[config.mk]
export PLATFORM = ihp-sg13g2
export DESIGN_NAME = instruction_decoder
export DESIGN_NICKNAME = d
export VERILOG_FILES = /design/src/rtl/instruction_decoder.sv
export SDC_FILE = /design/constraint.sdc
export NUM_CORES = 1
export LEC_CHECK = 0
export BUFFER_PORTS_ARGS = -buffer_cell sg13g2_buf_2
export CAP_MARGIN = 20
export CORE_MARGIN = 24
export CORE_UTILIZATION = 25
export CTS_BUF_LIST = sg13g2_buf_4 sg13g2_buf_8
export DETAILED_ROUTE_END_ITERATION = 12
export PLACE_DENSITY = 0.42
export SYNTH_ARGS = -nofsm -noshare
export SYNTH_HDL_FRONTEND = slang
export SYNTH_SLANG_ARGS = --single-unit
[constraint.sdc]
create_clock -name clk -period 2.25 [get_ports clk]
set_clock_uncertainty 0.2 [all_clocks]
set_input_delay 0.675 -clock clk [delete_from_list [all_inputs] [get_ports clk]]
set_output_delay 0.675 -clock clk [all_outputs]
set_load 0.03 [all_outputs]
[src/rtl/instruction_decoder.sv]
// Fetch/decode stage: registers program-memory words into the IR, decodes jump control,
// tracks the zero flag and generates the core-wide synchronous reset.
module instruction_decoder #(
    parameter logic [3:0] JMP_OPC     = 4'hE,
    parameter logic [3:0] JNZ_OPC     = 4'hF,
    parameter logic [7:0] NOP_WORD    = 8'h00,
    parameter int         SYNC_STAGES = 2,
    parameter int         CNT_W       = 16
) (
    input  logic             clk,
    input  logic             reset_n,
    input  logic [7:0]       pm_data,
    input  logic             alu_wr,
    input  logic             alu_zero,
    output logic             sync_reset,
    output logic [7:0]       ir,
    output logic             jmp,
    output logic             jmp_nz,
    output logic             dont_jmp,
    output logic [3:0]       jmp_addr,
    output logic [CNT_W-1:0] jmp_count
);

    logic [SYNC_STAGES-1:0] sync_q;
    logic [7:0]             ir_q, ir_d;
    logic                   z_q, z_d;
    logic [CNT_W-1:0]       cnt_q, cnt_d;
    logic                   taken;

    // Reset synchronizer: asserts asynchronously, releases after a zero shifts through.
    always_ff @(posedge clk or negedge reset_n) begin
        if (!reset_n) begin
            sync_q <= '1;
        end else begin
            sync_q <= {sync_q[SYNC_STAGES-2:0], 1'b0};
        end
    end

    assign sync_reset = sync_q[SYNC_STAGES-1];

    assign ir       = ir_q;
    assign jmp      = (ir_q[7:4] == JMP_OPC);
    assign jmp_nz   = (ir_q[7:4] == JNZ_OPC);
    assign jmp_addr = (jmp | jmp_nz) ? ir_q[3:0] : 4'h0;
    // Forward a same-cycle ALU zero result so a JNZ right after the ALU op sees it.
    assign dont_jmp = alu_wr ? alu_zero : z_q;
    assign taken    = jmp | (jmp_nz & ~dont_jmp);
    assign jmp_count = cnt_q;

    always_comb begin
        ir_d  = ir_q;
        z_d   = z_q;
        cnt_d = cnt_q;
        if (sync_reset) begin
            ir_d  = NOP_WORD;
            z_d   = 1'b0;
            cnt_d = '0;
        end else begin
            if (alu_wr) begin
                z_d = alu_zero;
            end
            // A taken jump squashes the shadow word already fetched behind it.
            ir_d = taken ? NOP_WORD : pm_data;
            if (taken && (cnt_q != {CNT_W{1'b1}})) begin
                cnt_d = cnt_q + {{(CNT_W-1){1'b0}}, 1'b1};
            end
        end
    end

    always_ff @(posedge clk or negedge reset_n) begin
        if (!reset_n) begin
            ir_q  <= NOP_WORD;
            z_q   <= 1'b0;
            cnt_q <= '0;
        end else begin
            ir_q  <= ir_d;
            z_q   <= z_d;
            cnt_q <= cnt_d;
        end
    end

endmodule

==> results.tsv <==
metric	value	unit
required	1370	ps
fin_total_pwr	0.8929	mW
start_kind	input port	
clk_path_buf_depth	2	
synthTopCellsByArea	dfrbpq_1, and2_1, mux2_1	
dieWidth	146.8	um
synth_top_cells_by_count	dfrbpq_1, and2_1, nor2_1	
end_kind	output port	
ctsResizeCount	0	
peakVddDrop	1.622	mV
dr_total_vias	1120	
io_pins	44	
yosysWarnings	1	
grt_max_degree	9	
synth_top_area_frac	0.5424	
drive_gt1_frac	0.2857	
pre_cts_ws	258.6	ps
final.period_utilization	0.8587	
fmax	517.6	MHz
overflow	0	
cts.sinks	27	
core	0.009299	sq mm
hold_class	reg -> reg	
std_cell_rows	25	
area_growth	20.09	%
syn_nets	146	
holdPathStages	2	
hold_buffers	1	
min_from	jmp_count[15]$_DFFE_PN0P_	
synth.most_common_cell	dfrbpq_1	
vias_per_cell	5.926	
crit_arrival	1060	ps
track_usage	0.03532	
numCtsBuffers	5	
reg2reg_depth	5	
crit_fanout	5	
power_density	304.9	mW/mm^2
wl_metal4	77	um
hold_viol_final	0	
drc	0	
avgRoutedWirePerCell	29.09	um
cts_setup_buffers	0	
drt_wl_total	5498	um
portBuffers	43	
avgSynthCellArea	18.20	sq um
drt_iter0_drc	53	
status	finished clean	
tightest_slew	319.8	ps
syn_area	0.002439	sq mm
final_area	0.002928	sq mm
maxCapViolations	0	
synthCells	134	
timing.setup.tns	0	ps
postRouteAntennaNets	0	
die_h	146.8	um
firstDrtPassIters	4	
crit_type	in -> out	
grt_pass1_vias	1198	
dpl.hpwl	4403	um
dieArea	0.02154	sq mm
fin_nets	202	
synthFlopType	dfrbpq_1	
antenna_found_initial	0	
fin_crit	1932	ps
ctsHtreeMaxLevel	2	
num-fill-cells	616	
rsz0062_at_grt	no	
relSlewSlack	0.8725	
ys_seq_elements	27	
rr_startpoint	jmp_count[13]$_DFFE_PN0P_	
wl_metal3	2144	um
crit_path_start	alu_wr	
wl_metal2	3276	um
gp_congestion	0.4807	
ys_seq_area_frac	0.5424	
cts_tree	done	
grt_first_pass_wirelength	8200	um
start_util	0.2622	
antennaDiodeCount	0	
yosysTopAreaCell	dfrbpq_1	
finalWorstSetupSlack	317.8	ps
final-setup-viol-count	0	
clk_pin_slew	50	ps
cellLeakagePower	409.8	nW
placed_area	0.002834	sq mm
cts-root-buf	buf_4	
slew_violations	0	
clkLatencyLatePin	190	ps
fanout_violations	0	
num_tap_cells	0	
ys_types	27	
==> area by class of cell <==
type | instances | area, sq um | share of cell area
Inverter | 6 | 32.66 | 0.01115
Multi-Input combinational cell | 96 | 1016 | 0.3470
Clock buffer | 5 | 72.58 | 0.02478
Tie cell | 1 | 7.258 | 0.002478
Clock inverter | 1 | 5.443 | 0.001859
Timing Repair Buffer | 53 | 471.7 | 0.1611
Sequential cell | 27 | 1323 | 0.4517
==> per-layer routing <==
layer / global-route usage / up-vias / part of all wire
Metal2: 0.09178 / 501 / 0.60
Metal1: - / 603 / -
Metal3: 0.05390 / 16 / 0.39
Metal4: 0 / 0 / 0.014
Metal5: 0 / - / 0
==> report_power, final <==
part / total [mW] / switching (mW) / internal [mW]
Clock: 0.186 / 0.102 / 0.0837
Combinational: 0.0468 / 0.0288 / 0.0180
Sequential: 0.660 / 0.00536 / 0.655
==> path summary, 6_finish.rpt <==
kind	endpoint	slack, ps
setup reg to reg	jmp_count[5]$_DFFE_PN0P_	640
setup / recovery	dont_jmp	320
hold reg to reg	jmp_count[15]$_DFFE_PN0P_	110
hold / removal	jmp_count[15]$_DFFE_PN0P_	110
max in group asynchronous	jmp_count[15]$_DFFE_PN0P_	920
min in group asynchronous	jmp_count[9]$_DFFE_PN0P_	500
==> critical path, stage by stage <==
cell and delay [ps]:
buf_2 50, mux2_2 200, buf_2 130
==> sequential cells by signal (all words and copies together) (netlist names) <==
name	flops
ir	8
jmp_count	16
sync_q	2
z_q	1
==> cell families after synthesis <==
family,synth area share
compound gates,0.04836
buf+inv,0.03795
flops,0.5424
simple gates,0.2932
mux,0.07515
other cells,0.002976
==> cell usage in the layout (no fill, tap or decap) <==
master | netlist | layout
a21o_1 | 1 | 1
a21oi_1 | 8 | 8
a21oi_2 | 1 | 1
and2_1 | 20 | 20
and3_1 | 1 | 1
and4_1 | 4 | 4
buf_1 | 1 | 9
buf_2 | 0 | 43
buf_4 | 1 | 5
dfrbpq_1 | 27 | 27
dlygate4sd3_1 | 0 | 1
inv_1 | 6 | 7
mux2_1 | 9 | 9
mux2_2 | 1 | 1
nand2_1 | 4 | 4
nand3_1 | 4 | 4
nand3b_1 | 1 | 1
nand4_1 | 5 | 5
nor2_1 | 15 | 15
nor3_1 | 9 | 9
nor3_2 | 1 | 1
nor4_1 | 7 | 7
nor4_2 | 1 | 1
o21ai_1 | 2 | 2
or2_2 | 1 | 1
or3_2 | 1 | 1
tiehi | 1 | 1
==> through the flow <==
stage,util,hold slack (ps),instances
6_report,0.3149,112.5,189
2_1_floorplan,-,-16.42,134
4_1_cts,0.3149,117.7,189
5_1_grt,0.3149,133.9,189
3_3_place_gp,0.3048,-14.38,182
3_5_place_dp,0.3048,-15.78,182
Note: power is estimated with default switching activity, not from simulation.
